File: config.mk
export PLATFORM = ihp-sg13g2
export DESIGN_NAME = apb_uart_csr_flat
export DESIGN_NICKNAME = d
export VERILOG_FILES = /design/src/rtl/apb_uart_csr_if.sv /design/src/rtl/apb_uart_csr.sv /design/src/flat_wrapper.sv
export SDC_FILE = /design/constraint.sdc
export NUM_CORES = 1
export LEC_CHECK = 0
export BUFFER_PORTS_ARGS = -buffer_cell sg13g2_buf_2
export CAP_MARGIN = 20
export CORE_MARGIN = 24
export CORE_UTILIZATION = 43
export CTS_BUF_LIST = sg13g2_buf_4
export DETAILED_ROUTE_END_ITERATION = 10
export MAX_ROUTING_LAYER = Metal4
export PLACE_DENSITY_LB_ADDON = 0.12
export SYNTH_ARGS = -nofsm -noshare
export SYNTH_HDL_FRONTEND = slang
export SYNTH_SLANG_ARGS = --single-unit
File: constraint.sdc
create_clock -name pclk -period 1.4 [get_ports pclk]
set_clock_uncertainty 0.05 [all_clocks]
set_input_delay 0.28 -clock pclk [delete_from_list [all_inputs] [get_ports pclk]]
set_output_delay 0.28 -clock pclk [all_outputs]
set_load 0.03 [all_outputs]
File: src/rtl/apb_uart_csr_if.sv
// APB3/APB4 bus bundle between the fabric (master) and the UART CSR block (slave).
interface apb_uart_csr_if;
    logic        psel;
    logic        penable;
    logic        pwrite;
    logic [31:0] paddr;
    logic [31:0] pwdata;
    logic [3:0]  pstrb;
    logic [2:0]  pprot;
    logic [31:0] prdata;
    logic        pready;
    logic        pslverr;

    modport master (
        output psel, penable, pwrite, paddr, pwdata, pstrb, pprot,
        input  prdata, pready, pslverr
    );

    modport slave (
        input  psel, penable, pwrite, paddr, pwdata, pstrb, pprot,
        output prdata, pready, pslverr
    );
endinterface

File: src/rtl/apb_uart_csr.sv
// APB register block for the UART: DATA/BAUD/CTRL/IER/ISR/STATUS with wait states and slave errors.
// Define UART_CSR_PROT_EN to reject unprivileged writes (pprot[0]=0) to BAUD, CTRL and IER.
module apb_uart_csr #(
    parameter int DATA_W      = 8,
    parameter int BAUD_W      = 16,
    parameter int BAUD_RST    = 977,
    parameter int WAIT_STATES = 0
) (
    input  logic              pclk,
    input  logic              presetn,
    apb_uart_csr_if.slave     apb,
    input  logic              tx_full,
    input  logic              tx_empty,
    input  logic              rx_empty,
    input  logic              rx_full,
    input  logic [DATA_W-1:0] rx_data,
    output logic              tx_push,
    output logic [DATA_W-1:0] tx_data,
    output logic              rx_pop,
    output logic [BAUD_W-1:0] baud_val,
    output logic              ip_en,
    output logic              parity_en,
    output logic              parity_type,
    output logic [1:0]        tx_thr_val,
    output logic [1:0]        rx_thr_val,
    input  logic              ev_tx_thr,
    input  logic              ev_rx_thr,
    input  logic              ev_rx_ov,
    input  logic              ev_rx_pe,
    input  logic              ev_rx_fre,
    output logic              irq
);
    localparam logic [1:0]  WS     = 2'(WAIT_STATES);
    localparam logic [31:0] A_DATA = 32'h00;
    localparam logic [31:0] A_BAUD = 32'h04;
    localparam logic [31:0] A_CTRL = 32'h08;
    localparam logic [31:0] A_IER  = 32'h0C;
    localparam logic [31:0] A_ISR  = 32'h10;
    localparam logic [31:0] A_STAT = 32'h14;

    typedef enum logic [1:0] {IDLE, SETUP, ACCESS} state_t;

    state_t      state;
    logic [1:0]  wcnt;
    logic [7:0]  ctrl_q;
    logic [4:0]  ier_q;
    logic [4:0]  isr_q;
    logic [4:0]  ev;
    logic [4:0]  ev_q;
    logic [4:0]  isr_clr;
    logic [31:0] rd_mux;
    logic        done;
    logic        sel_data, sel_baud, sel_ctrl, sel_ier, sel_isr, sel_stat;
    logic        addr_bad, prot_bad, err;
    logic        wr_ok, rd_ok;
    logic        unused_bits;

    assign ev = {ev_rx_fre, ev_rx_pe, ev_rx_ov, ev_rx_thr, ev_tx_thr};

    assign sel_data = apb.paddr == A_DATA;
    assign sel_baud = apb.paddr == A_BAUD;
    assign sel_ctrl = apb.paddr == A_CTRL;
    assign sel_ier  = apb.paddr == A_IER;
    assign sel_isr  = apb.paddr == A_ISR;
    assign sel_stat = apb.paddr == A_STAT;
    assign addr_bad = (apb.paddr[1:0] != 2'b00) || (apb.paddr > A_STAT);

`ifdef UART_CSR_PROT_EN
    assign prot_bad = apb.pwrite & (sel_baud | sel_ctrl | sel_ier) & ~apb.pprot[0];
`else
    assign prot_bad = 1'b0;
`endif

    // Only bits that some register consumes are decoded; the rest is intentionally ignored.
    assign unused_bits = ^{apb.pprot, apb.pwdata, apb.pstrb[3:2]};

    assign err = addr_bad
               | (apb.pwrite & (sel_stat | ~apb.pstrb[0] | (sel_data & tx_full)
                                | (sel_baud & ~apb.pstrb[1]) | prot_bad))
               | (~apb.pwrite & sel_data & rx_empty);

    // Completion is the last ACCESS cycle with the master still holding the transfer.
    assign done  = (state == ACCESS) && apb.psel && apb.penable && (wcnt == WS);
    assign wr_ok = done & apb.pwrite & ~err;
    assign rd_ok = done & ~apb.pwrite & ~err;

    always_comb begin
        rd_mux = '0;
        if (sel_data)      rd_mux = 32'(rx_data);
        else if (sel_baud) rd_mux = 32'(baud_val);
        else if (sel_ctrl) rd_mux = 32'(ctrl_q);
        else if (sel_ier)  rd_mux = 32'(ier_q);
        else if (sel_isr)  rd_mux = 32'(isr_q);
        else if (sel_stat) rd_mux = {28'h0, rx_full, rx_empty, tx_full, tx_empty};
    end

    assign apb.pready  = done;
    assign apb.pslverr = done & err;
    assign apb.prdata  = rd_ok ? rd_mux : '0;

    always_ff @(posedge pclk or negedge presetn) begin
        if (!presetn) begin
            state <= IDLE;
            wcnt  <= '0;
        end else begin
            case (state)
                IDLE: if (apb.psel && !apb.penable) state <= SETUP;
                SETUP: begin
                    if (!apb.psel) begin
                        state <= IDLE;
                    end else if (apb.penable) begin
                        state <= ACCESS;
                        wcnt  <= '0;
                    end
                end
                ACCESS: begin
                    // Losing psel/penable aborts; completion also returns to IDLE, which picks up
                    // a back-to-back SETUP on the following cycle without losing alignment.
                    if (!(apb.psel && apb.penable) || wcnt == WS) begin
                        state <= IDLE;
                        wcnt  <= '0;
                    end else begin
                        wcnt <= wcnt + 2'd1;
                    end
                end
                default: begin
                    state <= IDLE;
                    wcnt  <= '0;
                end
            endcase
        end
    end

    always_ff @(posedge pclk or negedge presetn) begin
        if (!presetn) begin
            tx_push  <= 1'b0;
            rx_pop   <= 1'b0;
            tx_data  <= '0;
            baud_val <= BAUD_W'(BAUD_RST);
            ctrl_q   <= '0;
            ier_q    <= '0;
        end else begin
            tx_push <= wr_ok & sel_data;
            rx_pop  <= rd_ok & sel_data;
            if (wr_ok & sel_data) tx_data  <= apb.pwdata[DATA_W-1:0];
            if (wr_ok & sel_baud) baud_val <= apb.pwdata[BAUD_W-1:0];
            if (wr_ok & sel_ctrl) ctrl_q   <= apb.pwdata[7:0] & 8'hF7;
            if (wr_ok & sel_ier)  ier_q    <= apb.pwdata[4:0];
        end
    end

    assign ip_en       = ctrl_q[0];
    assign parity_en   = ctrl_q[1];
    assign parity_type = ctrl_q[2];
    assign tx_thr_val  = ctrl_q[5:4];
    assign rx_thr_val  = ctrl_q[7:6];

    assign isr_clr = (wr_ok & sel_isr) ? apb.pwdata[4:0] : 5'h0;

    // A fresh edge in the same cycle as a W1C wins, so no event is ever lost.
    always_ff @(posedge pclk or negedge presetn) begin
        if (!presetn) begin
            ev_q  <= '0;
            isr_q <= '0;
            irq   <= 1'b0;
        end else begin
            ev_q  <= ev;
            isr_q <= (isr_q & ~isr_clr) | (ev & ~ev_q);
            irq   <= |(isr_q & ier_q);
        end
    end
endmodule

File: src/flat_wrapper.sv
// flat-port wrapper written by rule: the top's interface ports become plain ports
module apb_uart_csr_flat 
#(
    parameter int DATA_W      = 8,
    parameter int BAUD_W      = 16,
    parameter int BAUD_RST    = 977,
    parameter int WAIT_STATES = 0
)
  (pclk, presetn, tx_full, tx_empty, rx_empty, rx_full, rx_data, tx_push, tx_data, rx_pop, baud_val, ip_en, parity_en, parity_type, tx_thr_val, rx_thr_val, ev_tx_thr, ev_rx_thr, ev_rx_ov, ev_rx_pe, ev_rx_fre, irq, apb_psel, apb_penable, apb_pwrite, apb_paddr, apb_pwdata, apb_pstrb, apb_pprot, apb_prdata, apb_pready, apb_pslverr);
  apb_uart_csr_if apb_i ();
  input  logic pclk;
  input  logic presetn;
  input  logic tx_full;
  input  logic tx_empty;
  input  logic rx_empty;
  input  logic rx_full;
  input  logic [DATA_W-1:0] rx_data;
  output logic tx_push;
  output logic [DATA_W-1:0] tx_data;
  output logic rx_pop;
  output logic [BAUD_W-1:0] baud_val;
  output logic ip_en;
  output logic parity_en;
  output logic parity_type;
  output logic [1:0] tx_thr_val;
  output logic [1:0] rx_thr_val;
  input  logic ev_tx_thr;
  input  logic ev_rx_thr;
  input  logic ev_rx_ov;
  input  logic ev_rx_pe;
  input  logic ev_rx_fre;
  output logic irq;
  input wire logic [$bits(apb_i.psel)-1:0] apb_psel;
  input wire logic [$bits(apb_i.penable)-1:0] apb_penable;
  input wire logic [$bits(apb_i.pwrite)-1:0] apb_pwrite;
  input wire logic [$bits(apb_i.paddr)-1:0] apb_paddr;
  input wire logic [$bits(apb_i.pwdata)-1:0] apb_pwdata;
  input wire logic [$bits(apb_i.pstrb)-1:0] apb_pstrb;
  input wire logic [$bits(apb_i.pprot)-1:0] apb_pprot;
  output wire logic [$bits(apb_i.prdata)-1:0] apb_prdata;
  output wire logic [$bits(apb_i.pready)-1:0] apb_pready;
  output wire logic [$bits(apb_i.pslverr)-1:0] apb_pslverr;
  assign apb_i.psel = apb_psel;
  assign apb_i.penable = apb_penable;
  assign apb_i.pwrite = apb_pwrite;
  assign apb_i.paddr = apb_paddr;
  assign apb_i.pwdata = apb_pwdata;
  assign apb_i.pstrb = apb_pstrb;
  assign apb_i.pprot = apb_pprot;
  assign apb_prdata = apb_i.prdata;
  assign apb_pready = apb_i.pready;
  assign apb_pslverr = apb_i.pslverr;
  apb_uart_csr #(.DATA_W(DATA_W), .BAUD_W(BAUD_W), .BAUD_RST(BAUD_RST), .WAIT_STATES(WAIT_STATES)) u_core (.pclk(pclk), .presetn(presetn), .apb(apb_i), .tx_full(tx_full), .tx_empty(tx_empty), .rx_empty(rx_empty), .rx_full(rx_full), .rx_data(rx_data), .tx_push(tx_push), .tx_data(tx_data), .rx_pop(rx_pop), .baud_val(baud_val), .ip_en(ip_en), .parity_en(parity_en), .parity_type(parity_type), .tx_thr_val(tx_thr_val), .rx_thr_val(rx_thr_val), .ev_tx_thr(ev_tx_thr), .ev_rx_thr(ev_rx_thr), .ev_rx_ov(ev_rx_ov), .ev_rx_pe(ev_rx_pe), .ev_rx_fre(ev_rx_fre), .irq(irq));
endmodule
Word-level counts from Yosys, hierarchy flattened
Cells that the tools add are included.
Word-level totals
  bits in writable memories: 0
  memories kept: 0
  bits of input ports: 93
  latch bits: 0
  memory bits (read-only): 0
  flip-flop bits (word level): 53
Cells by class
  reductions and logical operators: 16
  muxes and demuxes: 17
  add/subtract/negate cells: 1
  shift operators: 0
  equality and inequality tests: 12
  bitwise logic cells: 32
  magnitude comparators: 1
  multipliers: 0
  divide/modulo/power cells: 0
Operators with widths (count)
  $mux 32: 6
  $eq 32x4->1 const B: 2
  $eq 32x5->1 const B: 2
  $eq 32x3->1 const B: 1
  $gt 32x5->1 const B: 1
  $logic_not 32->1: 1
  $and 1x1->1: 16
  $and 5x5->5: 3
  $mux 2: 7
  $pmux 2 s3: 2
  $not 5->5: 2
  $ne 2x2->1 const B: 3
  $reduce_and 3->1: 2
  $logic_and 1x1->1: 5
  $mux 5: 1
  $not 1->1: 5
  $or 1x1->1: 5
  $or 5x5->5: 1
  $reduce_or 5->1: 1
  $logic_not 2->1: 2
  $mux 4: 1
  $ne 3x3->1 const B: 1
  $add 2x1->2 const B: 1
  $eq 2x1->1 const B: 1
  5 further kinds: 7

Longest topological paths before layout
Gate-level depths: netlist of run 1.
  word-level depth: 14
  depth in mapped cells: 8

Least setup slack after synthesis of run 1
Ideal clock, no wire load.
  kind: input to output
  start point: input apb_paddr[23]
  end point: output apb_prdata[10]
  path buffers: 1
  data arrival time: 1.388 ns
  stages on the path: 6
  required time: 1.070 ns
  setup slack: -0.318 ns
  path through: nor4_1 > nand4_1 > nor2_2 > nand4_1 > buf_2 > nor4_1
Between the ends
  cells in the longest elaborated chain, start to end: 10
  elaborated cells on any way between the ends: 24
  classes of those cells: order compare: 1; eq/ne: 4; mux: 5; bitwise: 12; reduce/logical: 2
RTL lines
  start, declared: line flat_wrapper.sv:36  | input wire logic [$bits(apb_i.paddr)-1:0] apb_paddr;
  parallel branches: the longest is 9 deep, another holds $gt 32x5->1
  $mux 32 *: line apb_uart_csr.sv:99  | assign apb.prdata = rd_ok ? rd_mux : '0;
  end, declared: line flat_wrapper.sv:40  | output wire logic [$bits(apb_i.prdata)-1:0] apb_prdata;
Every way passes the cells marked *.

Worst setup path after layout of run 1
  start point: input apb_paddr[31]
  end point: output apb_prdata[10]
The elaborated chain is that of the path after synthesis.

==> results of run 1 <==
-- cell type report --
type                       count  area, um^2
sequential                    53        2600
tie                           16         116
multi-input combinational    163        2210
clock inverter                 3        16.3
fill                         600        4270
timing repair buffer         199        2010
clock buffer                   9         131
inverter                      25         136
-- flip-flops by register name, indices dropped and copies added, names as in the netlist --
signal / flops
u_core.baud_val: 16
u_core.tx_data: 8
u_core.ctrl_q: 7
u_core.ev_q: 5
u_core.ier_q: 5
u_core.isr_q: 5
u_core.state: 2
u_core.wcnt: 2
u_core.irq: 1
u_core.rx_pop: 1
u_core.tx_push: 1
-- metrics by stage --
stage	TNS [ps]	utilization [%]	total power, uW	setup WS (ps)
3_3_place_gp	-13300	59.1	2290	-347
3_5_place_dp	-12680	59.1	2300	-331
5_1_grt	-6810	62.8	2950	-401
6_report	-4090	62.8	2860	-268
2_1_floorplan	-1900	-	2160	-196
4_1_cts	-4370	61.9	2870	-287
-- per-layer routing --
metal   global-route usage (%)  wire, um  up-vias
Metal5                       -         0        -
Metal4                       0       246        0
Metal3                    13.0      6850       58
Metal2                    17.5      6610     1174
Metal1                       -         -     1362
-- placed cells by master, fill, tap and decap left out --
master,Yosys,final
a21o_1,6,6
a21oi_1,7,4
a21oi_2,1,4
a221oi_1,1,1
a22oi_1,13,13
and2_1,6,6
and3_1,1,1
and4_1,2,2
buf_1,24,47
buf_16,1,2
buf_2,3,128
buf_4,2,20
buf_8,1,11
dfrbpq_1,53,53
inv_1,25,28
mux2_1,43,43
mux4_1,2,2
nand2_1,5,4
nand2_2,0,1
nand2b_1,3,3
nand3_1,3,3
nand4_1,13,13
nor2_1,11,10
nor2_2,1,2
nor2b_1,17,14
nor2b_2,0,3
nor3_1,7,7
nor4_2,1,14
o21ai_1,6,6
or2_1,1,1
tielo,1,16
-- power by group through the flow --
stage          Combinational (uW)  Sequential (uW)  Clock, uW
6_report                      260             2020        576
5_1_grt                       283             2020        648
4_1_cts                       256             2020        590
3_5_place_dp                  244             2050          0
3_3_place_gp                  239             2050          0
2_1_floorplan                 111             2050          0
-- cells by family (layout without fill, tap and decap cells) --
logic type	count (synthesis)	in the layout	synth area share [%]
and+or+nand+nor	84	84	16.0
other	1	16	0.143
DFF	53	53	51.2
AOI/OAI and AO/OA	34	34	7.18
buffers and inverters	56	236	8.59
muxes	45	45	16.9
-- path summary, 6_finish.rpt --
| kind | startpoint | to | slack [ps] | cells after the start |
|---|---|---|---|---|
| min in group asynchronous | presetn | u_core.baud_val[15]$_DFFE_PN0P_ | 240 | 1 |
| max in group asynchronous | presetn | u_core.baud_val[5]$_DFFE_PN0P_ | 730 | 3 |
| max | apb_paddr[31] | apb_prdata[10] | -270 | 9 |
| min reg2reg | u_core.ev_q[2]$_DFF_PN0_ | u_core.isr_q[2]$_DFF_PN0_ | 260 | 2 |
| max reg2reg | u_core.wcnt[0]$_DFFE_PN0P_ | u_core.ier_q[3]$_DFFE_PN0P_ | 60 | 7 |
| min | ev_rx_fre | u_core.ev_q[4]$_DFF_PN0_ | 80 | 1 |
-- repair_timing --
action                                  CTS  global route
setup buffers                             3             6
resized for setup                        18            12
pin swaps                                14             7
hold endpoints to repair                  0             0
endpoints found under the setup margin   25            53
==> results.py, run 1 <==
metrics = {
    "routing": {
        "first_pass_iters": 4,
        "vias_per_cell": 5.54,
        "vias": 2594,
        "ant_nets": 0,
        "totalWireLength_um": 13700,
        "drt_iter0_drc": 133,
        "post-route-drc-count": 0,
        "routedWlPerCell_um": 29.3,
    },
    "setup_path": {
        "arrival_ps": 1340,
        "cp-end-kind": "primary output",
        "crit_path_start_kind": "input port",
        "cpLargestDelayFamily": "simple AND/OR/NAND/NOR gates",
        "crit_chain": "buf_2 > nor4_2 > nand4_1 > nor2_2 > nand4_1 > buf_4 > buf_8 > nor4_2 > buf_2",
        "criticalPathCategory": "in -> out",
        "max_stage_delay_ps": 160,
        "path_buf_inv": 4,
        "path_max_fanout": 6,
        "worst-endpoint-required_ps": 1070,
        "slowest_stage": "nand4_1",
    },
    "final_layout": {
        "drive_gt1_share_pct": 39.5,
        "design.final.nets": 560,
        "area_growth_pct": 42.3,
        "diodes": 0,
        "final_area_mm2": 0.00721,
        "stdcell_count": 468,
    },
    "synth": {
        "avgSynthCellArea_um2": 18.6,
        "yosys.area.top_type": "dfrbpq_1",
        "yosys_warnings": 1,
        "ys.flop_type": "dfrbpq_1",
        "synth_common_cells": "53 x dfrbpq_1, 43 x mux2_1, 25 x inv_1",
        "synth_seq_area_share_pct": 51.2,
        "ys_ff_latch": 53,
        "synth.top_cells.by_area": "dfrbpq_1 51%, mux2_1 15%, buf_1 3.4%",
        "post-synth-top-area-fraction_pct": 51.2,
        "synth_cells": 273,
        "yosysUniqueCellTypes": 30,
        "yosysMostFrequentCell": "dfrbpq_1",
        "syn-cell-area_mm2": 0.00507,
    },
    "power": {
        "power.density_mw_per_mm2": 396,
        "ir_drop_uv": 5020,
        "internal_power_uw": 2390,
        "p_clk_share_pct": 20.1,
        "p_sw_uw": 469,
        "combPwrFrac_pct": 9.1,
        "power_leakage_uw": 0.314,
        "switching_share_pct": 16.4,
        "pwr-share-seq_pct": 70.8,
    },
    "clock_tree": {
        "cts_inserted_buffers": 9,
        "htreeDepth": 3,
        "hold_buffers": 0,
        "cts_buffer_depth": 2,
        "clkTransAtPathRegs_ps": 50,
        "cts.sinks": 53,
        "insertion_delay_ps": 240,
        "root_buffer": "buf_4",
        "tritoncts": "done",
    },
    "timing": {
        "slew_headroom_pct": 91.0,
        "fin_crit_ps": 1670,
        "hold_viol_final": 0,
        "tightest_slew_ps": 226,
        "fin_hold_ws_ps": 76.3,
        "fmax_ghz": 0.599,
        "fin_crit_sh_pct": 119,
        "drv_slew": 0,
        "rsz0062_at_grt": "true",
        "setup_viol": 17,
        "timing.final.ws_setup_ps": -268,
        "drv_fanout": 0,
    },
    "placement": {
        "dpl_cell_area_mm2": 0.00679,
        "hpwl_um": 11500,
        "placed_cells": 448,
        "io_buffer_count": 123,
        "gp_congestion": 0.738,
    },
    "global_routing": {
        "grtUsageTotal_pct": 10.4,
        "grt_start_max_net_pins": 9,
        "grt_overflow": 0,
        "antenna_found_initial": 0,
        "grt_pass1_wl_um": 20100,
        "grt_pass1_vias": 2826,
    },
    "floorplan": {
        "io_pins": 161,
        "fp.coreArea_mm2": 0.0115,
        "tapCellCount": 0,
        "start_util_pct": 44.2,
        "die-area_mm2": 0.0245,
        "num_rows": 28,
        "die_h_um": 157,
        "die_w_um": 157,
    },
    "outcome": {
        "outcome": "complete, but fails checks",
        "violations": "negative setup slack",
    },
    "run": {
        "cap_violations": 0,
    },
    "min_path": {
        "hold_path.class": "in -> reg",
    },
}
(Power assumes the default switching activity.)
==> inputs of run 2 (changes only) <==
--- a/config.mk
+++ b/config.mk
@@ -13,6 +13,7 @@
 export DETAILED_ROUTE_END_ITERATION = 10
 export MAX_ROUTING_LAYER = Metal4
 export PLACE_DENSITY_LB_ADDON = 0.12
+export RECOVER_POWER = 50
 export SYNTH_ARGS = -nofsm -noshare
 export SYNTH_HDL_FRONTEND = slang
 export SYNTH_SLANG_ARGS = --single-unit
==> run 2 against run 1 <==
- the run still ends with negative setup slack unresolved
- non-clock buffer count unchanged
- global-route usage unchanged
- sequential share of layout area up 0.091 points
- die area unchanged
- flip-flop and latch count unchanged
==> results.py, run 2 (synthesized netlist as in run 1, its figures left out) <==
metrics = {
    "outcome": {
        "outcome": "complete, but fails checks",
        "violations": "negative setup slack",
    },
    "final_layout": {
        "largest_register_ffs": 16,
        "final_common_cell": "buf_2",
        "area_growth_pct": 41.9,
        "multi_input_area_mm2": 0.00221,
        "largest_register": "u_core.baud_val",
        "diodes": 0,
        "reg_top3": "u_core.baud_val (16), u_core.tx_data (8), u_core.ctrl_q (7)",
        "ff_latch_area_mm2": 0.00260,
        "drive_gt1_share_pct": 38.0,
        "layout_common_cells": "122 x buf_2, 54 x buf_1, 53 x dfrbpq_1",
        "fillers": 603,
        "design.final.nets": 560,
    },
    "min_path": {
        "hold_path.class": "in -> reg",
    },
    "timing": {
        "drv_fanout": 0,
        "hold_viol_final": 0,
        "setup_viol": 17,
        "drv_slew": 0,
        "rsz0062_at_grt": "true",
        "tightest_slew_ps": 227,
        "slew_headroom_pct": 91.0,
        "fin_crit_ps": 1670,
        "timing.final.ws_setup_ps": -268,
        "fmax_ghz": 0.599,
        "fin_crit_sh_pct": 119,
    },
    "clock_tree": {
        "clkTransAtPathRegs_ps": 50,
        "insertion_delay_ps": 240,
        "hold_buffers": 0,
        "cts_buffer_depth": 2,
        "root_buffer": "buf_4",
        "cts.sinks": 53,
        "htreeDepth": 3,
        "cts_inserted_buffers": 9,
        "tritoncts": "done",
    },
    "global_routing": {
        "grt_pass1_vias": 2826,
        "grt_pass1_wl_um": 20100,
        "antenna_found_initial": 0,
        "grt_overflow": 0,
        "grtUsageTotal_pct": 10.4,
        "grt_start_max_net_pins": 9,
    },
    "placement": {
        "hpwl_um": 11500,
        "io_buffer_count": 123,
        "dp_worst_setup_slack_ps": -331,
        "gp_congestion": 0.738,
    },
    "floorplan": {
        "die_w_um": 157,
        "num_rows": 28,
        "die_h_um": 157,
        "fp.coreArea_mm2": 0.0115,
        "start_util_pct": 44.2,
        "tapCellCount": 0,
        "die-area_mm2": 0.0245,
        "io_pins": 161,
    },
    "power": {
        "power.density_mw_per_mm2": 397,
        "ir_drop_uv": 5020,
        "total_power_uw": 2850,
        "power_leakage_uw": 0.314,
    },
    "routing": {
        "wl_metal4_um": 296,
        "ant_nets": 0,
        "totalWireLength_um": 13700,
        "first_pass_iters": 4,
        "vias": 2585,
        "wl_metal2_um": 6550,
        "vias_per_cell": 5.52,
        "routedWlPerCell_um": 29.3,
        "wl_metal3_um": 6860,
        "post-route-drc-count": 0,
        "drt_iter0_drc": 123,
    },
    "setup_path": {
        "crit_path_start_kind": "input port",
        "arrival_ps": 1340,
        "worst-endpoint-required_ps": 1070,
        "criticalPathCategory": "in -> out",
        "path_max_fanout": 6,
        "cp-end-kind": "primary output",
    },
    "run": {
        "cap_violations": 0,
    },
}
[run 2: routing by layer]
| layer | vias to the layer above | track usage (%) | part of all wire [%] |
|---|---|---|---|
| Metal1 | 1363 | - | - |
| Metal2 | 1169 | 17.5 | 48 |
| Metal3 | 53 | 13.0 | 50 |
| Metal4 | 0 | 0 | 2.2 |
| Metal5 | - | - | 0 |
[run 2: worst max-delay path, stage by stage]
cell and delay, ps:
buf_2 60, nor4_2 140, nand4_1 160, nor2_2 100, nand4_1 140, buf_4 130
buf_8 90, nor4_2 90, buf_2 150
[run 2: final cells by class]
cell class              instances  area share, %
flip-flops and latches         53           36.1
multi-input cells             163           30.7
repair buffers                199           27.7
inverters                      25           1.89
clock buffers                   9           1.82
tie cells                      16           1.61
clock inverters                 3          0.227
[run 2: path summary, 6_finish.rpt]
kind                                             from                               to  slack (ps)  cells past startpoint
max in group asynchronous                     presetn     u_core.ctrl_q[6]$_DFFE_PN0P_         440                      3
setup reg to reg           u_core.wcnt[0]$_DFFE_PN0P_      u_core.ier_q[3]$_DFFE_PN0P_          70                      7
min in group asynchronous                     presetn  u_core.baud_val[15]$_DFFE_PN0P_         330                      1
setup / recovery                        apb_paddr[31]                   apb_prdata[10]        -270                      9
hold reg to reg              u_core.ev_q[2]$_DFF_PN0_        u_core.isr_q[2]$_DFF_PN0_         260                      2
hold / removal                               ev_rx_pe         u_core.ev_q[3]$_DFF_PN0_          80                      1
[run 2: power breakdown]
group | internal (uW) | total (uW) | switching, uW
clock network | 244 | 574 | 330
logic | 122 | 257 | 135
registers | 2020 | 2020 | 1.89
total | 2390 | 2850 | 468
[run 2: timing repair]
action / 4_1_cts / 5_1_grt
pin swaps: 14 / 7
gates resized for setup: 18 / 12
setup buffers: 3 / 6
endpoints found under the setup margin: 25 / 53
[run 2: metrics by stage]
step                hold slack [ps]  area, um^2  utilization [%]  setup TNS, ps  cells
floorplan                       217        5330                -          -1900    288
global placement                246        6790             59.1         -13300    448
detailed placement              251        6790             59.1         -12680    448
CTS                            67.9        7110             61.9          -4370    463
global route                   43.2        7200             62.7          -6810    468
finish                         76.3        7200             62.7          -4100    468
==> inputs of run 3 (changes only) <==
--- a/config.mk
+++ b/config.mk
@@ -5,10 +5,11 @@
 export SDC_FILE = /design/constraint.sdc
 export NUM_CORES = 1
 export LEC_CHECK = 0
+export ABC_AREA = 1
 export BUFFER_PORTS_ARGS = -buffer_cell sg13g2_buf_2
 export CAP_MARGIN = 20
 export CORE_MARGIN = 24
-export CORE_UTILIZATION = 43
+export CORE_UTILIZATION = 44
 export CTS_BUF_LIST = sg13g2_buf_4
 export DETAILED_ROUTE_END_ITERATION = 10
 export MAX_ROUTING_LAYER = Metal4
==> run 3 against run 2 <==
- the run still ends with negative setup slack unresolved
- routed wire length rose by 6.6%
- cell count rose by 23%
- via count is 14% higher
- fmax shrank 14%
- hold slack improved by 15 ps
- non-clock buffer count up 5
- critical path type unchanged
- largest power group unchanged
- highest routed layer unchanged
==> results.py, run 3 <==
metrics = {
    "global_routing": {
        "grt_pass1_vias": 3129,
        "grt_overflow": 0,
        "antenna_found_initial": 0,
        "grt_pass1_wl_um": 21200,
        "grt_start_max_net_pins": 9,
        "grtUsageTotal_pct": 10.8,
    },
    "setup_path": {
        "reg2reg_slack_ps": 60,
        "max_stage_delay_ps": 160,
        "criticalPathCategory": "in -> out",
        "reg2reg_depth": 11,
        "arrival_ps": 1610,
        "slowest_stage": "nand2b_2",
        "cpMostUsedCell": "buf_8",
        "r2r_end": "u_core.ier_q[4]$_DFFE_PN0P_",
        "cp-end-kind": "primary output",
        "crit_path_start_kind": "input port",
        "worst-endpoint-required_ps": 1070,
        "r2r_start": "u_core.state[1]$_DFFE_PN0P_",
        "crit_chain": "buf_8 > nor2_2 > nand2_2 > nor2_2 > buf_1 > buf_1 > nand4_1 > nand2_2 > nand3_1 > nand2b_1 > nand2b_2 > buf_8 > nor3_2 > buf_8",
        "path_max_fanout": 8,
    },
    "synth": {
        "post-synth-top-area-fraction_pct": 49.7,
        "synth_common_cells": "59 x inv_1, 55 x nand2_1, 53 x dfrbpq_1",
        "ys.flop_type": "dfrbpq_1",
        "yosysUniqueCellTypes": 23,
        "syn-cell-area_mm2": 0.00523,
        "yosys_warnings": 1,
        "ys_ff_latch": 53,
        "synth_seq_area_share_pct": 49.7,
        "yosysMostFrequentCell": "inv_1",
        "yosys.area.top_type": "dfrbpq_1",
        "avgSynthCellArea_um2": 14.2,
        "synth.top_cells.by_area": "dfrbpq_1 50%, nand2_1 7.6%, o21ai_1 6.6%",
        "synth_cells": 367,
    },
    "final_layout": {
        "layout_common_cells": "104 x buf_2, 61 x buf_1, 57 x inv_1",
        "area_growth_pct": 48.1,
        "largest_register": "u_core.baud_val",
        "diodes": 0,
        "drive_gt1_share_pct": 39.7,
        "final_common_cell": "buf_2",
        "design.final.nets": 666,
        "reg_top3": "u_core.baud_val (16), u_core.tx_data (8), u_core.ctrl_q (7)",
        "utilization_pct": 67.1,
        "largest_register_ffs": 16,
        "stdcell_count": 574,
    },
    "routing": {
        "first_pass_iters": 4,
        "vias": 2951,
        "routedWlPerCell_um": 25.5,
        "totalWireLength_um": 14600,
        "post-route-drc-count": 0,
        "vias_per_cell": 5.14,
        "drt_iter0_drc": 158,
        "ant_nets": 0,
    },
    "timing": {
        "rsz0062_at_grt": "true",
        "fin_hold_ws_ps": 91.1,
        "tightest_slew_ps": 255,
        "timing.final.ws_setup_ps": -540,
        "setup_tns_ps": -17900,
        "fin_crit_ps": 1940,
        "slew_headroom_pct": 89.8,
        "fin_crit_sh_pct": 139,
        "drv_slew": 0,
        "setup_viol": 60,
        "hold_viol_final": 0,
        "drv_fanout": 0,
        "fmax_ghz": 0.516,
    },
    "floorplan": {
        "io_pins": 161,
        "fp.coreArea_mm2": 0.0115,
        "die_h_um": 157,
        "die-area_mm2": 0.0246,
        "tapCellCount": 0,
        "num_rows": 28,
        "start_util_pct": 45.3,
        "die_w_um": 157,
    },
    "clock_tree": {
        "cts_inserted_buffers": 9,
        "cts_buffer_depth": 2,
        "root_buffer": "buf_4",
        "tritoncts": "done",
        "insertion_delay_ps": 230,
        "clkTransAtPathRegs_ps": 50,
        "htreeDepth": 3,
        "cts.sinks": 53,
        "hold_buffers": 0,
    },
    "placement": {
        "hpwl_um": 11800,
        "placed_cells": 551,
        "io_buffer_count": 123,
        "gp_congestion": 0.734,
        "dp_worst_setup_slack_ps": -503,
    },
    "outcome": {
        "violations": "negative setup slack",
        "outcome": "complete, but fails checks",
    },
    "power": {
        "power_leakage_uw": 0.297,
        "power.density_mw_per_mm2": 363,
        "ir_drop_uv": 6450,
    },
    "run": {
        "cap_violations": 0,
    },
    "min_path": {
        "hold_path_depth": 1,
        "hold_path.class": "in -> reg",
        "hold_end": "u_core.ev_q[1]$_DFF_PN0_",
        "hp-start": "ev_rx_thr",
    },
}
## run 3: stage by stage
stage | power (uW) | cell area, um^2
6_report | 2810 | 7740
3_3_place_gp | 2220 | 7000
2_1_floorplan | 2090 | 5480
4_1_cts | 2800 | 7580
5_1_grt | 2920 | 7740
3_5_place_dp | 2220 | 7000
## run 3: worst max path at each step
stage	startpoint	slack, ps	end	cells past startpoint
2_1_floorplan	apb_paddr[5]	-350	apb_prdata[14]	13
3_3_place_gp	apb_paddr[21]	-450	apb_prdata[11]	14
3_5_place_dp	apb_paddr[21]	-500	apb_prdata[11]	14
4_1_cts	apb_paddr[7]	-450	apb_prdata[15]	15
5_1_grt	apb_paddr[24]	-640	apb_prdata[15]	15
6_report	apb_paddr[29]	-540	apb_prdata[15]	14
## run 3: cell families (layout without fill, tap and decap cells)
group                  after synthesis  after routing  share of synthesized area (%)
and+or+nand+nor                    164            164                           27.1
buffers and inverters               83            275                           10.9
AOI/OAI and AO/OA                   66             66                           12.1
DFF                                 53             53                           49.7
other                                1             16                          0.139
## run 3: metal layers
layer | GRT usage [%] | routed length (um)
Metal3 | 12.5 | 6520
Metal4 | 0.187 | 307
Metal2 | 19.1 | 7790
Metal5 | - | 0
## run 3: area by class of cell
cell class,count,area [um^2]
tie,16,116
sequential,53,2600
clock inverter,3,16.3
timing repair buffer,204,2300
fill,588,3790
inverter,59,330
multi-input combinational,230,2240
clock buffer,9,131
## run 3: report_power, final
part,total (uW),switching [uW],internal [uW]
logic,288,152,136
registers,1950,20.6,1930
clock network,575,331,244
## run 3: critical path, delay by kind of cell
family	cells	cell delay, ps
simple gates	9	890
buf+inv	5	440
## run 3: what timing repair did
action / in CTS / in global routing
pin swaps: 12 / 20
setup buffers: 12 / 4
gates cloned: 0 / 0
resized for setup: 50 / 32
setup endpoints to repair: 57 / 61
